===== src/rtl/prog_boot_ctrl_pkg.sv =====
// Shared types and constants for the program loader / test sequencer.
package prog_boot_pkg;

  // Loader / run sequencer states
  typedef enum logic [2:0] {
    IDLE,
    LEN,
    LOAD,
    HOLD,
    RUN,
    DONE
  } boot_state_t;

  // Value a program stores to tohost to signal success
  localparam logic [31:0] PASS_CODE = 32'd1;

  // The image header is a 4-byte little-endian word count
  localparam int HDR_BYTES = 4;

endpackage


===== src/rtl/prog_boot_ctrl_if.sv =====
// Byte stream, instruction-memory write port, data-memory snoop and run status
// of the program loader, bundled so the controller and its surroundings share
// one set of wires.
interface prog_boot_ctrl_if #(
  parameter int ADDR_W = 12,
  parameter int DATA_W = 32
);
  logic              start;
  logic              rx_valid;
  logic [7:0]        rx_data;
  logic              rx_ready;
  logic              imem_we;
  logic [ADDR_W-1:0] imem_addr;
  logic [DATA_W-1:0] imem_wdata;
  logic              core_rst_n;
  logic              dmem_we;
  logic [31:0]       dmem_addr;
  logic [31:0]       dmem_wdata;
  logic              done;
  logic              pass;
  logic              timed_out;
  logic              len_err;
  logic [31:0]       result;

  // System side: supplies bytes and core stores, observes loader results
  modport master (
    output start, rx_valid, rx_data, dmem_we, dmem_addr, dmem_wdata,
    input  rx_ready, imem_we, imem_addr, imem_wdata, core_rst_n,
           done, pass, timed_out, len_err, result
  );

  // Controller side
  modport slave (
    input  start, rx_valid, rx_data, dmem_we, dmem_addr, dmem_wdata,
    output rx_ready, imem_we, imem_addr, imem_wdata, core_rst_n,
           done, pass, timed_out, len_err, result
  );
endinterface


===== src/rtl/prog_boot_ctrl_byte_packer.sv =====
// Little-endian byte-to-word assembler. The first byte received lands in the
// least significant position; word/word_valid are presented combinationally
// in the same cycle the final byte is accepted.
module byte_packer #(
  parameter int BYTES = 4
) (
  input  logic               clk,
  input  logic               rst_n,
  input  logic               clr,
  input  logic               byte_valid,
  input  logic [7:0]         byte_data,
  output logic [BYTES*8-1:0] word,
  output logic               word_valid
);
  localparam int W     = BYTES * 8;
  localparam int CNT_W = (BYTES > 1) ? $clog2(BYTES) : 1;

  logic [CNT_W-1:0] byte_cnt;

  assign word_valid = byte_valid && (byte_cnt == CNT_W'(BYTES - 1));

  // Count accepted bytes, wrapping to zero once a full word has been seen
  always_ff @(posedge clk or negedge rst_n) begin
    if (!rst_n)
      byte_cnt <= '0;
    else if (clr)
      byte_cnt <= '0;
    else if (byte_valid)
      byte_cnt <= word_valid ? '0 : byte_cnt + CNT_W'(1);
  end

  generate
    if (BYTES == 1) begin : g_single
      assign word = byte_data;
    end else begin : g_multi
      logic [W-9:0] shift_q;

      assign word = {byte_data, shift_q};

      // New bytes enter at the top and older bytes slide toward bit 0
      always_ff @(posedge clk or negedge rst_n) begin
        if (!rst_n)
          shift_q <= '0;
        else if (byte_valid)
          shift_q <= word[W-1:8];
      end
    end
  endgenerate

endmodule


===== src/rtl/prog_boot_ctrl.sv =====
// Program loader and test sequencer: streams an image into instruction memory,
// holds the core in reset while loading, releases it, then ends the run on a
// tohost store or when the cycle budget is exhausted.
module prog_boot_ctrl
  import prog_boot_pkg::*;
#(
  parameter int          ADDR_W      = 12,
  parameter int          DATA_W      = 32,
  parameter logic [31:0] TOHOST_ADDR = 32'h0000_1000,
  parameter int          TIMEOUT     = 100000,
  parameter int          HOLD_CYC    = 4
) (
  input  logic                  clk,
  input  logic                  rst_n,
  prog_boot_ctrl_if.slave       bus
);
  localparam int          CNT_W  = $clog2(TIMEOUT + 1);
  localparam int          HOLD_W = $clog2(HOLD_CYC + 1);
  localparam logic [32:0] DEPTH  = 33'd1 << ADDR_W;

  boot_state_t       state, next_state;
  logic [31:0]       hdr_word;
  logic              hdr_valid;
  logic [DATA_W-1:0] pay_word;
  logic              pay_valid;
  logic [ADDR_W:0]   word_idx;
  logic [ADDR_W:0]   len_words;
  logic [CNT_W-1:0]  cyc_cnt;
  logic [HOLD_W-1:0] hold_cnt;
  logic              start_acc;
  logic              too_long;
  logic              last_word;
  logic              tohost_hit;
  logic              run_expire;
  logic              hold_expire;

  assign start_acc   = bus.start && ((state == IDLE) || (state == DONE));
  assign too_long    = {1'b0, hdr_word} > DEPTH;
  assign last_word   = (word_idx + (ADDR_W + 1)'(1)) == len_words;
  assign tohost_hit  = (state == RUN) && bus.dmem_we && (bus.dmem_addr == TOHOST_ADDR);
  assign run_expire  = (state == RUN) && (cyc_cnt == CNT_W'(TIMEOUT - 1));
  assign hold_expire = hold_cnt == HOLD_W'(HOLD_CYC - 1);

  assign bus.rx_ready   = (state == LEN) || (state == LOAD);
  assign bus.core_rst_n = (state == RUN);
  assign bus.done       = (state == DONE);

  byte_packer #(.BYTES(HDR_BYTES)) u_hdr_packer (
    .clk        (clk),
    .rst_n      (rst_n),
    .clr        (start_acc),
    .byte_valid (bus.rx_valid && (state == LEN)),
    .byte_data  (bus.rx_data),
    .word       (hdr_word),
    .word_valid (hdr_valid)
  );

  byte_packer #(.BYTES(DATA_W / 8)) u_pay_packer (
    .clk        (clk),
    .rst_n      (rst_n),
    .clr        (start_acc),
    .byte_valid (bus.rx_valid && (state == LOAD)),
    .byte_data  (bus.rx_data),
    .word       (pay_word),
    .word_valid (pay_valid)
  );

  // State register
  always_ff @(posedge clk or negedge rst_n) begin
    if (!rst_n)
      state <= IDLE;
    else
      state <= next_state;
  end

  // Sequencing: header, payload, reset hold, run, then wait for re-arm
  always_comb begin
    next_state = state;
    case (state)
      IDLE: if (start_acc) next_state = LEN;
      LEN: begin
        if (hdr_valid) begin
          if (hdr_word == 32'd0)
            next_state = HOLD;
          else if (too_long)
            next_state = DONE;
          else
            next_state = LOAD;
        end
      end
      LOAD: if (pay_valid && last_word) next_state = HOLD;
      HOLD: if (hold_expire) next_state = RUN;
      RUN:  if (tohost_hit || run_expire) next_state = DONE;
      DONE: if (start_acc) next_state = LEN;
      default: next_state = IDLE;
    endcase
  end

  // Memory write port, counters and latched run status
  always_ff @(posedge clk or negedge rst_n) begin
    if (!rst_n) begin
      bus.imem_we    <= 1'b0;
      bus.imem_addr  <= '0;
      bus.imem_wdata <= '0;
      bus.pass       <= 1'b0;
      bus.timed_out  <= 1'b0;
      bus.len_err    <= 1'b0;
      bus.result     <= '0;
      word_idx       <= '0;
      len_words      <= '0;
      cyc_cnt        <= '0;
      hold_cnt       <= '0;
    end else begin
      bus.imem_we <= 1'b0;
      if (start_acc) begin
        word_idx      <= '0;
        bus.pass      <= 1'b0;
        bus.timed_out <= 1'b0;
        bus.len_err   <= 1'b0;
        bus.result    <= '0;
      end
      if ((state == LEN) && hdr_valid) begin
        len_words <= hdr_word[ADDR_W:0];
        word_idx  <= '0;
        if (too_long)
          bus.len_err <= 1'b1;
      end
      if ((state == LOAD) && pay_valid) begin
        bus.imem_we    <= 1'b1;
        bus.imem_addr  <= word_idx[ADDR_W-1:0];
        bus.imem_wdata <= pay_word;
        word_idx       <= word_idx + (ADDR_W + 1)'(1);
      end
      hold_cnt <= (state == HOLD) ? hold_cnt + HOLD_W'(1) : '0;
      cyc_cnt  <= (state == RUN) ? cyc_cnt + CNT_W'(1) : '0;
      if (tohost_hit) begin
        bus.result <= bus.dmem_wdata;
        bus.pass   <= (bus.dmem_wdata == PASS_CODE);
      end else if (run_expire) begin
        bus.timed_out <= 1'b1;
      end
    end
  end

endmodule


===== src/flat_wrapper.sv =====
// flat-port wrapper written by rule: the top's interface ports become plain ports
module prog_boot_ctrl_flat import prog_boot_pkg::*;
#(
  parameter int          ADDR_W      = 12,
  parameter int          DATA_W      = 32,
  parameter logic [31:0] TOHOST_ADDR = 32'h0000_1000,
  parameter int          TIMEOUT     = 100000,
  parameter int          HOLD_CYC    = 4
)
  (clk, rst_n, bus_start, bus_rx_valid, bus_rx_data, bus_dmem_we, bus_dmem_addr, bus_dmem_wdata, bus_rx_ready, bus_imem_we, bus_imem_addr, bus_imem_wdata, bus_core_rst_n, bus_done, bus_pass, bus_timed_out, bus_len_err, bus_result);
  prog_boot_ctrl_if #(.ADDR_W(ADDR_W), .DATA_W(DATA_W)) bus_i ();
  input  logic clk;
  input  logic rst_n;
  input wire logic [$bits(bus_i.start)-1:0] bus_start;
  input wire logic [$bits(bus_i.rx_valid)-1:0] bus_rx_valid;
  input wire logic [$bits(bus_i.rx_data)-1:0] bus_rx_data;
  input wire logic [$bits(bus_i.dmem_we)-1:0] bus_dmem_we;
  input wire logic [$bits(bus_i.dmem_addr)-1:0] bus_dmem_addr;
  input wire logic [$bits(bus_i.dmem_wdata)-1:0] bus_dmem_wdata;
  output wire logic [$bits(bus_i.rx_ready)-1:0] bus_rx_ready;
  output wire logic [$bits(bus_i.imem_we)-1:0] bus_imem_we;
  output wire logic [$bits(bus_i.imem_addr)-1:0] bus_imem_addr;
  output wire logic [$bits(bus_i.imem_wdata)-1:0] bus_imem_wdata;
  output wire logic [$bits(bus_i.core_rst_n)-1:0] bus_core_rst_n;
  output wire logic [$bits(bus_i.done)-1:0] bus_done;
  output wire logic [$bits(bus_i.pass)-1:0] bus_pass;
  output wire logic [$bits(bus_i.timed_out)-1:0] bus_timed_out;
  output wire logic [$bits(bus_i.len_err)-1:0] bus_len_err;
  output wire logic [$bits(bus_i.result)-1:0] bus_result;
  assign bus_i.start = bus_start;
  assign bus_i.rx_valid = bus_rx_valid;
  assign bus_i.rx_data = bus_rx_data;
  assign bus_i.dmem_we = bus_dmem_we;
  assign bus_i.dmem_addr = bus_dmem_addr;
  assign bus_i.dmem_wdata = bus_dmem_wdata;
  assign bus_rx_ready = bus_i.rx_ready;
  assign bus_imem_we = bus_i.imem_we;
  assign bus_imem_addr = bus_i.imem_addr;
  assign bus_imem_wdata = bus_i.imem_wdata;
  assign bus_core_rst_n = bus_i.core_rst_n;
  assign bus_done = bus_i.done;
  assign bus_pass = bus_i.pass;
  assign bus_timed_out = bus_i.timed_out;
  assign bus_len_err = bus_i.len_err;
  assign bus_result = bus_i.result;
  prog_boot_ctrl #(.ADDR_W(ADDR_W), .DATA_W(DATA_W), .TOHOST_ADDR(TOHOST_ADDR), .TIMEOUT(TIMEOUT), .HOLD_CYC(HOLD_CYC)) u_core (.clk(clk), .rst_n(rst_n), .bus(bus_i));
endmodule

===== config.mk =====
export PLATFORM = asap7
export DESIGN_NAME = prog_boot_ctrl_flat
export DESIGN_NICKNAME = d
export VERILOG_FILES = /design/src/rtl/prog_boot_ctrl_pkg.sv /design/src/rtl/prog_boot_ctrl_if.sv /design/src/rtl/prog_boot_ctrl_byte_packer.sv /design/src/rtl/prog_boot_ctrl.sv /design/src/flat_wrapper.sv
export SDC_FILE = /design/constraint.sdc
export NUM_CORES = 1
export LEC_CHECK = 0
export ABC_AREA = 1
export BUFFER_PORTS_ARGS = -buffer_cell BUFx4_ASAP7_75t_R
export CAP_MARGIN = 5
export CORE_ASPECT_RATIO = 1.2
export CORE_MARGIN = 1.5
export CORE_UTILIZATION = 35
export CORNER = WC
export CTS_BUF_LIST = BUFx16f_ASAP7_75t_R
export DETAILED_ROUTE_END_ITERATION = 7
export SYNTH_ARGS = -nofsm -noshare
export SYNTH_HDL_FRONTEND = slang
export SYNTH_SLANG_ARGS = --single-unit

===== constraint.sdc =====
# times in ps, capacitances in fF
create_clock -name clk -period 660 [get_ports clk]
set_input_delay 132 -clock clk [delete_from_list [all_inputs] [get_ports clk]]
set_output_delay 132 -clock clk [all_outputs]
set_load 2 [all_outputs]

# Word-level counts from Yosys, hierarchy flattened
# Index checks and enable logic that the tools add are counted.
# Widths: inputs -> output; s select.
# word_totals
ram_bits,0
reg_bits,181
in_bits,77
romBits,0
word_cells,91
mem_count,0
latchBits,0
# op_classes
reduce_logical,22
bitwise,0
n_mul,0
n_div,0
n_shift,0
eq_ne,17
n_lt_le_gt_ge,1
add_sub_neg,5
n_mux,30
# ops
operator,count
$mux 32,2
$mux 13,3
$eq 32x1->1 const B,1
$eq 32x13->1 const B,1
$gt 32x13->1 const B,1
$logic_not 32->1,1
$mux 3,8
$add 17x1->17 const B,1
$eq 17x17->1 const B,1
$mux 17,1
$pmux 3 s5,1
$add 13x1->13 const B,1
$eq 13x13->1,1
$mux 2,6
$logic_and 1x1->1,11
$eq 3x2->1 const B,3
$mux 1,9
$ne 2x1->1 const B,4
$eq 3x3->1 const B,2
$reduce_bool 2->1,3
$reduce_and 5->1,1
$add 2x1->2 const B,2
$eq 2x2->1 const B,2
$add 3x1->3 const B,1
other kinds (6),8

# Logic depth before layout (Yosys ltp)
# Gate-level depths: netlist of run 1.
# depth
word_depth,6
depth_mapped,13
ltp_nobuf,13

# Hierarchy
# From an unflattened synthesis of run 1, not the netlist that was laid out.
# hier_totals
cells_unflattened,1024
area_unflattened_um2,139.414
# modules_own_cells
mod,area_per_inst_um2,instances,cells_each
prog_boot_ctrl,103.081,1,776
byte_packer,18.167,2,124

# Worst setup path after synthesis of run 1
# Ideal clock, no wire load.
# synth_timing
kind,flip-flop to flip-flop
start,reg u_core.word_idx[0]
end,reg u_core.state[0]
path_buffers,0
slack_ps,148.5
path_stages_with_launch,13
required_time_ps,623.6
arrival_time_ps,475.1
setup_time_ps,36.4
cell_sequence,DFFASRHQNx1 > NOR2x2 > NAND2x2 > NOR2x2 > NAND2x2 > INVx1 > NOR3x1 > NOR2x1 > NOR2x1 > NAND2x1 > OAI21x1 > NAND2x1 > OAI21x1
# synth_between
elab_chain_len,5
# synth_rtl
element,line_no,rtl
from (decl),prog_boot_ctrl.sv:26,logic [ADDR_W:0] word_idx;
from (signal assigned),prog_boot_ctrl.sv:132,word_idx <= word_idx + (ADDR_W + 1)'(1);
$add 13x1->13,prog_boot_ctrl.sv:39,assign last_word = (word_idx + (ADDR_W + 1)'(1)) == len_words;
$eq 13x13->1,prog_boot_ctrl.sv:39,
$logic_and 1x1->1,prog_boot_ctrl.sv:91,LOAD: if (pay_valid && last_word) next_state = HOLD;
$ne 2x2->1 (no source line),n/a,
$reduce_and 5->1 (no source line),n/a,
to (signal assigned),prog_boot_ctrl.sv:73,state <= next_state;
to (decl),prog_boot_ctrl.sv:21,"boot_state_t state, next_state;"
# No other way between the ends.
# A chain may end at the register's enable or synchronous reset.

# Final worst setup path of run 1
# layout_timing
start,reg u_core.state[0]
end,out bus_rx_ready
# layout_between
elab_chain_len,2
# layout_rtl
element,line_no,rtl
$eq 3x1->1 / $eq 3x2->1 (equally long branches),prog_boot_ctrl.sv:44,assign bus.rx_ready = (state == LEN) || (state == LOAD);
$logic_or 1x1->1 *,prog_boot_ctrl.sv:44,
to (decl),flat_wrapper.sv:20,output wire logic [$bits(bus_i.rx_ready)-1:0] bus_rx_ready;
# Mark *: on every way between the ends. The rest lies on a longest branch, timed or not.

==> Flow_metrics.wiki, run 1 <==
{| class="wikitable"
! Metric !! Value
|-
| Placed insts || 1419
|-
| Post-layout nets || around 1400
|-
| Area added between synthesis and finish || 25.8%
|-
| CTS tree || done
|-
| Number of buffers between clock root and the deepest sink || 2
|-
| Remaining DRCs || 0
|-
| M4 wirelength from detailed routing || between 200 and 250 um
|-
| Post-Syn Area per Cell || roughly 0.14 um^2
|-
| Number of nets still failing antenna checks after routing || 0
|-
| Crit-path slowest cell || DFFASRHQNx1
|-
| Total track usage || 6.63%
|-
| Share of the synthesized area in the top cell type || 51.5%
|-
| Number of sinks handled by clock tree synthesis || 181
|-
| Crit path capture type || output port
|-
| Post-CTS Hold Fix Bufs || 0
|-
| Clock transition at the register clock pins on the worst setup and hold paths after CTS || approximately 18 ps
|-
| Chain of cells forming the critical path || INVx2 -> AND3x1 -> BUFx2 -> INVx1 -> NAND2x1 -> BUFx4
|-
| Post-layout instance count excluding filler cells || 1451
|-
| Max-slew violation total from the final report || 0
|-
| Number of buffer cells added on primary ports || approximately 160
|-
| Vias in the first global route || between 8000 and 9000
|-
| Full die area || between 500 and 600 um^2
|-
| WHS || 52.0 ps
|-
| Wire length on M2 || 1160 um
|-
| Sequential cell area fraction in the yosys report || 51.5%
|-
| Final critical-path share of the clock period || 88.6%
|-
| Result of the run || finished clean
|-
| Routed len/inst || 1.88 um
|-
| Setup_tns || 0 ps
|-
| Register bit total from synthesis || 181
|-
| Final number of setup-violating endpoints || 0
|-
| Biggest fanout along the worst timing path || 17
|-
| HPWL after detailed placement || 2100 um
|-
| Core Region || 374 um^2
|-
| Most frequent cells after synthesis || 181 x DFFASRHQNx1, 172 x INVx1, 163 x NOR2x1
|-
| Pre-Repair DR Iteration Count || 4
|-
| Startpoint Class || flip-flop
|-
| Worst flop-to-flop path startpoint || u_core.state[2]
|-
| Most area-consuming cells after synthesis || DFFASRHQNx1 52%, NOR2x1 11%, AO21x1 9.3%, INVx1 5.6%, NAND2x1 3.3%
|-
| Cell with the most instances after synthesis || DFFASRHQNx1
|-
| Proportion of layout cells with a drive suffix above 1 || 20.2%
|-
| Uppermost layer routed || M5
|-
| M3 routed wirelength || 1270 um
|-
| FFs w/ async S/R, synth || 100%
|-
| Setup repair after global routing missed its margin || no
|-
| Wire length of the first global-routing pass || 4330 um
|-
| Number of buffers inserted to repair setup after CTS || 0
|-
| Cell variety after synth || 27
|-
| RD Place Congestion || 0.567
|-
| Total power density per cell area || 4000 nW/um^2
|-
| Cell leakage power || 1920 nW
|-
| Antenna fix cells || 0
|-
| Maximum level of the CTS H-tree || 4
|-
| Data arrival time of the critical path || between 400 and 500 ps
|-
| Slew @ Worst Pin || between 200 and 250 ps
|-
| Post-layout minimum cycle time || approximately 600 ps
|-
| Starting density of the core || 35.6%
|-
| Row count || a little under 80
|-
| Starting DRC count in detailed routing || 191
|-
| Biggest area consumer among synthesized cells || DFFASRHQNx1
|-
| Number of hold-slack violations in the final timing report || 0
|-
| Source-to-sink clock delay at the later pin of the worst-skew pair || roughly 85 ps
|-
| Final wirelength || 2730 um
|-
| Largest net degree at the start of global routing || 73
|-
| Top achievable clock speed || 1710 MHz
|-
| Synthesized netlist cell count || 953
|-
| Ys flop type || DFFASRHQNx1
|-
| Via total after detailed routing || slightly below 9000
|-
| Start-to-end type of the worst setup path || reg -> out
|-
| Master cell of the clock root buffer || BUFx16f
|-
| Cts repair resizes || 0
|-
| Vias per cell || 6.16
|-
| Mapped cell area || 133 um^2
|-
| Num CTS Buffers || 17
|-
| Max_slew headroom || between 20% and 30%
|-
| Crit-path max cell delay || 109 ps
|-
| Synth warn || 1
|-
| WP data required || 528 ps
|-
| I/O pin total || 160
|-
| Worst setup skew after layout || slightly below 8 ps
|-
| Max-capacitance violation count || 0
|-
| Die span in x || 20.8 um
|-
| Maximum ir drop on the vdd rail || 2500 uV
|-
| Start point of the critical path || u_core.state[0]
|-
| Overflow left after global routing || 0
|-
| Die height || 24.4 um
|-
| Worst min path class || in -> async
|}
## per-layer routing
layer	vias up	global-route usage (%)
M1	3488	-
M2	4961	15.8
M5	0	2.09
M7	-	0
M6	0	0
M3	406	12.6
M4	77	2.11
## path summary, 6_finish.rpt
check / endpoint / slack, ps / depth (start not counted)
worst max-delay path: bus_rx_ready / 75 / 6
worst min-delay path: u_core.bus.result[6] / 52 / 1
worst max register to register: u_core.bus.result[5] / 98 / 9
worst min register to register: u_core.u_hdr_packer.g_multi.shift_q[6] / 83 / 1
max in group asynchronous: u_core.cyc_cnt[16] / 429 / 2
min in group clk: u_core.u_hdr_packer.g_multi.shift_q[6] / 83 / 1
## final cells by class
| type | count | area, um^2 |
|---|---|---|
| Sequential cell | 181 | 68.6 |
| Clock inverter | 15 | 2.13 |
| Multi-Input combinational cell | 550 | 53.5 |
| Tie cell | 181 | 7.92 |
| Timing Repair Buffer | 174 | 17.6 |
| Fill cell | 1895 | 207 |
| Tap cell | 156 | 4.55 |
| Inverter | 177 | 7.81 |
| Clock buffer | 17 | 5.45 |
## flip-flops by register name, summed over array words and instances (netlist names), 2 cells and up
name,cells
u_core.word_idx,13
u_core.len_words,13
u_core.u_pay_packer.byte_cnt,2
u_core.cyc_cnt,17
u_core.u_pay_packer.g_multi.shift_q,24
u_core.bus.result,32
u_core.hold_cnt,3
u_core.bus.imem_wdata,32
u_core.bus.imem_addr,12
u_core.u_hdr_packer.g_multi.shift_q,24
u_core.state,3
u_core.u_hdr_packer.byte_cnt,2
## cells by family (layout without fill, tap and decap cells)
kind of cell           after synthesis  after routing  synth area share (%)
other                                1            181                0.0328
AND/OR/NAND/NOR                    310            310                  22.0
flip-flops                         181            181                  51.5
AO/OA/AOI/OAI                      231            231                  17.0
XOR/XNOR                             9              9                  1.08
buffers and inverters              221            383                  8.31
## where the power goes
part / total [W] / internal (W) / switching [W]
combinational: 0.000179 / 0.0000760 / 0.000102
clock: 0.000256 / 0.000147 / 0.000109
sequential: 0.000235 / 0.000207 / 0.0000280
total: 0.000670 / 0.000429 / 0.000239
## critical path, delay by kind of cell (launching register included)
| family | cells | cell delay (ps) |
|---|---|---|
| DFF | 1 | 109 |
| buffers and inverters | 4 | 182 |
| and+or+nand+nor | 2 | 77 |
## layout by cell type (no fill, tap or decap), drive strengths merged, types with 4 or more instances in the layout
master / instances
CKINVDC: 4
DFFASRHQN: 181
AND4: 9
NAND3: 14
OA21: 18
TIEHI: 181
AO32: 12
NAND2: 53
BUF: 191
AND2: 18
NOR2: 166
AND3: 27
AO21: 141
OR4: 14
INV: 188
AOI21: 20
NOR3: 4
OAI21: 36
XOR2: 9
OAI22: 4
## per-stage QoR
stage	setup slack (ps)	util, %	total power (W)	instance area, um^2
floorplan	148	-	0.000379	141
global placement	99.4	42.8	0.000418	160
detailed placement	96.1	42.8	0.000419	160
CTS	62.6	44.8	0.000677	168
global route	45.5	44.8	0.000697	168
finish	75.1	44.8	0.000670	168
Note: power is estimated with default switching activity, not from simulation.
==> run 2: changes to the inputs <==
RECOVER_POWER = 25   (was unset)
==> run 2 against run 1 <==
The run now ends with slew limit unresolved. Routed wire length grew 0.26%. Register-to-register slack barely moved. Non-clock buffer count is the same. Combinational power about the same. Clock-buffer cell count did not move. Critical path type unchanged. Core utilization is 0.059 points lower. Critical path depth unchanged. Cell count stayed put. Sequential power is essentially flat.
==> Flow_metrics.wiki, run 2 (synthesis gave the netlist of run 1 again) <==
{| class="wikitable"
! Metric !! Value
|-
| Placed cell area || 160 um^2 (unchanged)
|-
| Top delay family on crit path || buffers and inverters
|-
| Post-layout nets || 1359 (unchanged)
|-
| Max-slew violation total from the final report || 186 (+186)
|-
| Wire length of the first global-routing pass || 4330 um (unchanged)
|-
| Largest net degree at the start of global routing || 73 (unchanged)
|-
| Cell leakage power || 1910 nW (-0.28%)
|-
| Master cell of the clock root buffer || BUFx16f
|-
| Top achievable clock speed || 1710 MHz (-0.14%)
|-
| Final number of setup-violating endpoints || 0 (unchanged)
|-
| Number of buffers inserted to repair setup after CTS || 0 (unchanged)
|-
| Clock transition at the register clock pins on the worst setup and hold paths after CTS || 18 ps (about the same)
|-
| Pre-Repair DR Iteration Count || 4 (unchanged)
|-
| Most frequent cells in the layout || 181 x DFFASRHQNx1, 181 x TIEHIx1, 173 x INVx1, 163 x NOR2x1, 158 x BUFx4
|-
| Final std cell area, no fill || 167 um^2 (-0.13%)
|-
| Post-layout instance count excluding filler cells || 1451 (unchanged)
|-
| Die span in x || 20.8 um (unchanged)
|-
| Start-to-end type of the worst setup path || reg -> out
|-
| Crit-path max cell delay || 109 ps (about the same)
|-
| Number of sinks handled by clock tree synthesis || 181 (unchanged)
|-
| Total power density per cell area || 4010 nW/um^2 (about the same)
|-
| RD Place Congestion || 0.567 (unchanged)
|-
| Routed len/inst || 1.89 um (+0.26%)
|-
| Max_slew headroom || -53.0% (-79 points)
|-
| Number of hold-slack violations in the final timing report || 0 (unchanged)
|-
| Starting density of the core || 35.6% (unchanged)
|-
| Antenna fix cells || 0 (unchanged)
|-
| Number of buffers between clock root and the deepest sink || 2 (unchanged)
|-
| Worst setup skew after layout || 7.76 ps (+0.0104 ps)
|-
| Maximum level of the CTS H-tree || 4 (unchanged)
|-
| Result of the run || complete, but fails checks
|-
| Cts repair resizes || 0 (unchanged)
|-
| Crit-path slowest cell || DFFASRHQNx1
|-
| Area added between synthesis and finish || 25.6%
|-
| Setup WS pre-CTS || 96.1 ps (unchanged)
|-
| CTS tree || done
|-
| Core Region || 374 um^2 (unchanged)
|-
| Total track usage || 6.63% (unchanged)
|-
| Remaining DRCs || 0 (unchanged)
|-
| Number of buffer cells added on primary ports || 159 (unchanged)
|-
| Startpoint Class || flip-flop
|-
| Worst min path class || reg -> reg
|-
| Via total after detailed routing || 8949 (+0.19%)
|-
| Final worst-path setup slack || 74.3 ps (-0.806 ps)
|-
| Starting DRC count in detailed routing || 197 (+3.1%)
|-
| Setup repair after global routing missed its margin || no
|-
| Final wirelength || 2740 um (+0.26%)
|-
| Maximum ir drop on the vdd rail || 2500 uV (about the same)
|-
| Post-CTS Hold Fix Bufs || 0 (unchanged)
|-
| I/O pin total || 160 (unchanged)
|-
| Num CTS Buffers || 17 (unchanged)
|-
| Biggest fanout along the worst timing path || 17 (unchanged)
|-
| Max-capacitance violation count || 0 (unchanged)
|-
| Die height || 24.4 um (unchanged)
|-
| Setup_tns || 0 ps (unchanged)
|-
| Full die area || 507 um^2 (unchanged)
|-
| Vias per cell || 6.17 (+0.19%)
|-
| Crit path capture type || output port
|-
| Vias in the first global route || 8288 (unchanged)
|-
| Final critical-path share of the clock period || 88.7% (+0.12 points)
|-
| Placed insts || 1419 (unchanged)
|-
| HPWL after detailed placement || 2100 um (unchanged)
|-
| Violations in the final reports || slew limit
|-
| Overflow left after global routing || 0 (unchanged)
|-
| Registers with the most flip-flops || u_core.bus.imem_wdata x32, u_core.bus.result x32
|-
| Proportion of layout cells with a drive suffix above 1 || 20.2% (unchanged)
|-
| Post-layout minimum cycle time || 586 ps (+0.806 ps)
|-
| WP data required || 528 ps (about the same)
|-
| Slew @ Worst Pin || 490 ps (+252 ps)
|-
| Chain of cells forming the critical path || INVx2 -> AND3x1 -> BUFx2 -> INVx1 -> NAND2x1 -> BUFx4
|-
| Source-to-sink clock delay at the later pin of the worst-skew pair || 85 ps (about the same)
|-
| Data arrival time of the critical path || 454 ps (about the same)
|-
| Filler Cell Count || 1897 (+0.11%)
|-
| Number of nets still failing antenna checks after routing || 0 (unchanged)
|-
| Row count || 78 (unchanged)
|-
| Buffers and inverters on the worst path || 4 (unchanged)
|}
run 2: cell count changes in the layout (fill, tap and decap cells not counted):
cell	before	now
BUFx5	2	1
BUFx8	1	0
BUFx6f	1	0
BUFx2	10	13
run 2: layout make-up:
class | count | area, um^2 | share of cell area [%]
repair buffers | 174 | 17.4 | 10.4
clock inverters | 15 | 2.13 | 1.27
inverters | 177 | 7.81 | 4.67
flip-flops and latches | 181 | 68.6 | 41.0
clock buffers | 17 | 5.45 | 3.26
tie cells | 181 | 7.92 | 4.73
multi-input cells | 550 | 53.5 | 32.0
well taps | 156 | 4.55 | 2.72
run 2: metal layers:
metal | wire [um] | vias up | GRT usage, %
M1 | - | 3488 | -
M2 | 1160 | 4960 | 15.8
M3 | 1270 | 424 | 12.6
M4 | 220 | 77 | 2.11
M5 | 88 | 0 | 2.09
M6 | 0 | 0 | 0
M7 | 0 | - | 0
run 2: path summary, 6_finish.rpt:
| kind | slack [ps] | end | cells after the start | from |
|---|---|---|---|---|
| setup / recovery | 74 | bus_rx_ready | 6 | u_core.state[0] |
| hold / removal | 83 | u_core.u_hdr_packer.g_multi.shift_q[6] | 1 | u_core.u_hdr_packer.g_multi.shift_q[14] |
| setup reg to reg | 98 | u_core.bus.result[5] | 9 | u_core.state[2] |
| hold reg to reg | 83 | u_core.u_hdr_packer.g_multi.shift_q[6] | 1 | u_core.u_hdr_packer.g_multi.shift_q[14] |
| max in group asynchronous | 170 | u_core.bus.len_err | 2 | rst_n |
| min in group asynchronous | 116 | u_core.bus.result[6] | 1 | rst_n |
run 2: report_power, final:
group          total (W)  leakage [nW]  switching, W  internal (W)
Clock           0.000256           140      0.000109      0.000147
Sequential      0.000235           363     0.0000280      0.000207
Combinational   0.000179          1410      0.000102     0.0000756
run 2: stage by stage:
step	utilization, %	hold WS, ps	power [W]
global placement	42.8	83.3	0.000418
finish	44.7	83.5	0.000670
detailed placement	42.8	85.1	0.000419
global route	44.7	86.4	0.000697
CTS	44.8	55.3	0.000677
floorplan	-	79.9	0.000379
==> run 3: changes to the inputs <==
CELL_PAD_IN_SITES_DETAIL_PLACEMENT = 1   (was unset)
CELL_PAD_IN_SITES_GLOBAL_PLACEMENT = 2   (was unset)
PLACE_DENSITY_LB_ADDON = 0.1   (was unset)
==> run 3 against run 2 <==
The flow still finishes with violations (slew limit). Register-to-register slack better by 3 ps. Clock power down 2%. Critical path depth stayed put. Combinational power hardly changed. Clock skew rose by 0.056 ps. Via count up 0.68%. Global-route usage rose by 0.74 points. Cell count is 0.14% lower.
==> Flow_metrics.wiki, run 3 (synthesis gave the netlist of run 1 again) <==
{| class="wikitable"
! Metric !! Value
|-
| HPWL after detailed placement || 2360 um (+13%)
|-
| Number of sinks handled by clock tree synthesis || 181 (unchanged)
|-
| Crit-path max cell delay || 109 ps (about the same)
|-
| Biggest fanout along the worst timing path || 17 (unchanged)
|-
| Startpoint Class || flip-flop
|-
| Maximum level of the CTS H-tree || 4 (unchanged)
|-
| Die span in x || 20.8 um (unchanged)
|-
| Source-to-sink clock delay at the later pin of the worst-skew pair || 86 ps (about the same)
|-
| WP data required || 528 ps (about the same)
|-
| Master cell of the clock root buffer || BUFx16f
|-
| Overflow left after global routing || 0 (unchanged)
|-
| Remaining DRCs || 0 (unchanged)
|-
| Number of buffer cells added on primary ports || 159 (unchanged)
|-
| Max-slew violation total from the final report || 121 (-35%)
|-
| Antenna fix cells || 0 (unchanged)
|-
| Setup WS pre-CTS || 95.7 ps (-0.351 ps)
|-
| Placed insts || 1417 (-0.14%)
|-
| Pre-Repair DR Iteration Count || 4 (unchanged)
|-
| Design Power || 0.000669 W (-0.19%)
|-
| Number of buffers between clock root and the deepest sink || 2 (unchanged)
|-
| I/O pin total || 160 (unchanged)
|-
| Data arrival time of the critical path || 454 ps (about the same)
|-
| Cell leakage power || 1910 nW (-0.16%)
|-
| Die height || 24.4 um (unchanged)
|-
| Final number of setup-violating endpoints || 0 (unchanged)
|-
| Post-layout minimum cycle time || 586 ps (+0.0149 ps)
|-
| Max_slew headroom || -51.0% (+2.0 points)
|-
| Start-to-end type of the worst setup path || reg -> out
|-
| Row count || 78 (unchanged)
|-
| Worst min path class || reg -> reg
|-
| Registers with the most flip-flops || u_core.bus.imem_wdata x32, u_core.bus.result x32
|-
| Clock transition at the register clock pins on the worst setup and hold paths after CTS || 18 ps (about the same)
|-
| Post-layout nets || 1357 (-0.15%)
|-
| Vias in the first global route || 8436 (+1.8%)
|-
| Total track usage || 7.37% (+0.74 points)
|-
| Post-layout instance count excluding filler cells || 1449 (-0.14%)
|-
| RD Place Congestion || 0.551 (-2.8%)
|-
| Total power density per cell area || 4020 nW/um^2 (+0.29%)
|-
| Wire length of the first global-routing pass || 4720 um (+8.8%)
|-
| Setup_tns || 0 ps (unchanged)
|-
| Setup repair after global routing missed its margin || no
|-
| Starting density of the core || 35.6% (unchanged)
|-
| Starting DRC count in detailed routing || 198 (+0.51%)
|-
| Full die area || 507 um^2 (unchanged)
|-
| Violations in the final reports || slew limit
|-
| Proportion of layout cells with a drive suffix above 1 || 20.0% (-0.20 points)
|-
| Via total after detailed routing || 9010 (+0.68%)
|-
| Routed len/inst || 2.13 um (+13%)
|-
| Worst setup skew after layout || 7.81 ps (+0.0565 ps)
|-
| Result of the run || complete, but fails checks
|-
| Maximum ir drop on the vdd rail || 2280 uV (-8.7%)
|-
| Chain of cells forming the critical path || INVx2 -> AND3x1 -> BUFx2 -> INVx1 -> NAND2x1 -> BUFx4
|-
| Number of nets still failing antenna checks after routing || 0 (unchanged)
|-
| CTS tree || done
|-
| Core Region || 374 um^2 (unchanged)
|-
| Area added between synthesis and finish || 25.0%
|-
| Final critical-path share of the clock period || 88.7% (about the same)
|-
| Crit-path slowest cell || DFFASRHQNx1
|-
| Vias per cell || 6.22 (+0.82%)
|-
| Largest net degree at the start of global routing || 88 (+21%)
|-
| Final wirelength || 3080 um (+13%)
|-
| Final worst-path setup slack || 74.3 ps (-0.0149 ps)
|-
| Post-CTS Hold Fix Bufs || 0 (unchanged)
|-
| Cts repair resizes || 0 (unchanged)
|-
| Max-capacitance violation count || 0 (unchanged)
|-
| Num CTS Buffers || 17 (unchanged)
|-
| Most frequent cells in the layout || 181 x DFFASRHQNx1, 181 x TIEHIx1, 174 x INVx1, 163 x NOR2x1, 158 x BUFx4
|-
| Number of buffers inserted to repair setup after CTS || 0 (unchanged)
|-
| Top achievable clock speed || 1710 MHz (about the same)
|-
| WHS || 80.4 ps (-3.09 ps)
|-
| Number of hold-slack violations in the final timing report || 0 (unchanged)
|-
| Crit path capture type || output port
|-
| Slew @ Worst Pin || 483 ps (-6.35 ps)
|}
run 3: cell count changes in the layout (fill, tap and decap cells not counted), sizes merged:
cell and delta:
CKINVDC -3, INV +3, BUF -2
run 3: worst paths after layout:
check,from,endpoint,slack [ps],depth (start not counted)
min,u_core.u_hdr_packer.g_multi.shift_q[14],u_core.u_hdr_packer.g_multi.shift_q[6],80,1
min reg2reg,u_core.u_hdr_packer.g_multi.shift_q[14],u_core.u_hdr_packer.g_multi.shift_q[6],80,1
min in group asynchronous,rst_n,u_core.bus.imem_wdata[28],158,1
max reg2reg,u_core.state[2],u_core.bus.imem_addr[0],101,6
max in group asynchronous,rst_n,u_core.bus.result[26],175,2
max,u_core.state[0],bus_rx_ready,74,6
run 3: through the flow:
step,utilization [%],instance area [um^2]
floorplan,-,141
finish,44.5,167
detailed placement,42.7,160
global placement,42.7,160
CTS,44.5,167
global route,44.5,167
run 3: critical path, delay by kind of cell (launching register included):
family	cells	cell delay [ps]
and+or+nand+nor	2	74
DFF	1	109
buffers and inverters	4	182
run 3: power breakdown:
part	internal, W	switching, W
Sequential	0.000207	0.0000284
Combinational	0.0000758	0.000104
Clock	0.000145	0.000107
run 3: cell type report:
type | instances | area [um^2]
fillers | 2428 | 208
flip-flops and latches | 181 | 68.6
multi-input cells | 550 | 53.5
repair buffers | 172 | 17.3
tie cells | 181 | 7.92
inverters | 177 | 7.81
clock buffers | 17 | 5.45
well taps | 156 | 4.55
clock inverters | 15 | 1.34
run 3: routing by layer:
layer	wire length, um	GRT usage, %
M4	236	2.66
M5	128	2.35
M6	0	0
M7	0	0
M3	1450	14.5
M2	1270	16.7
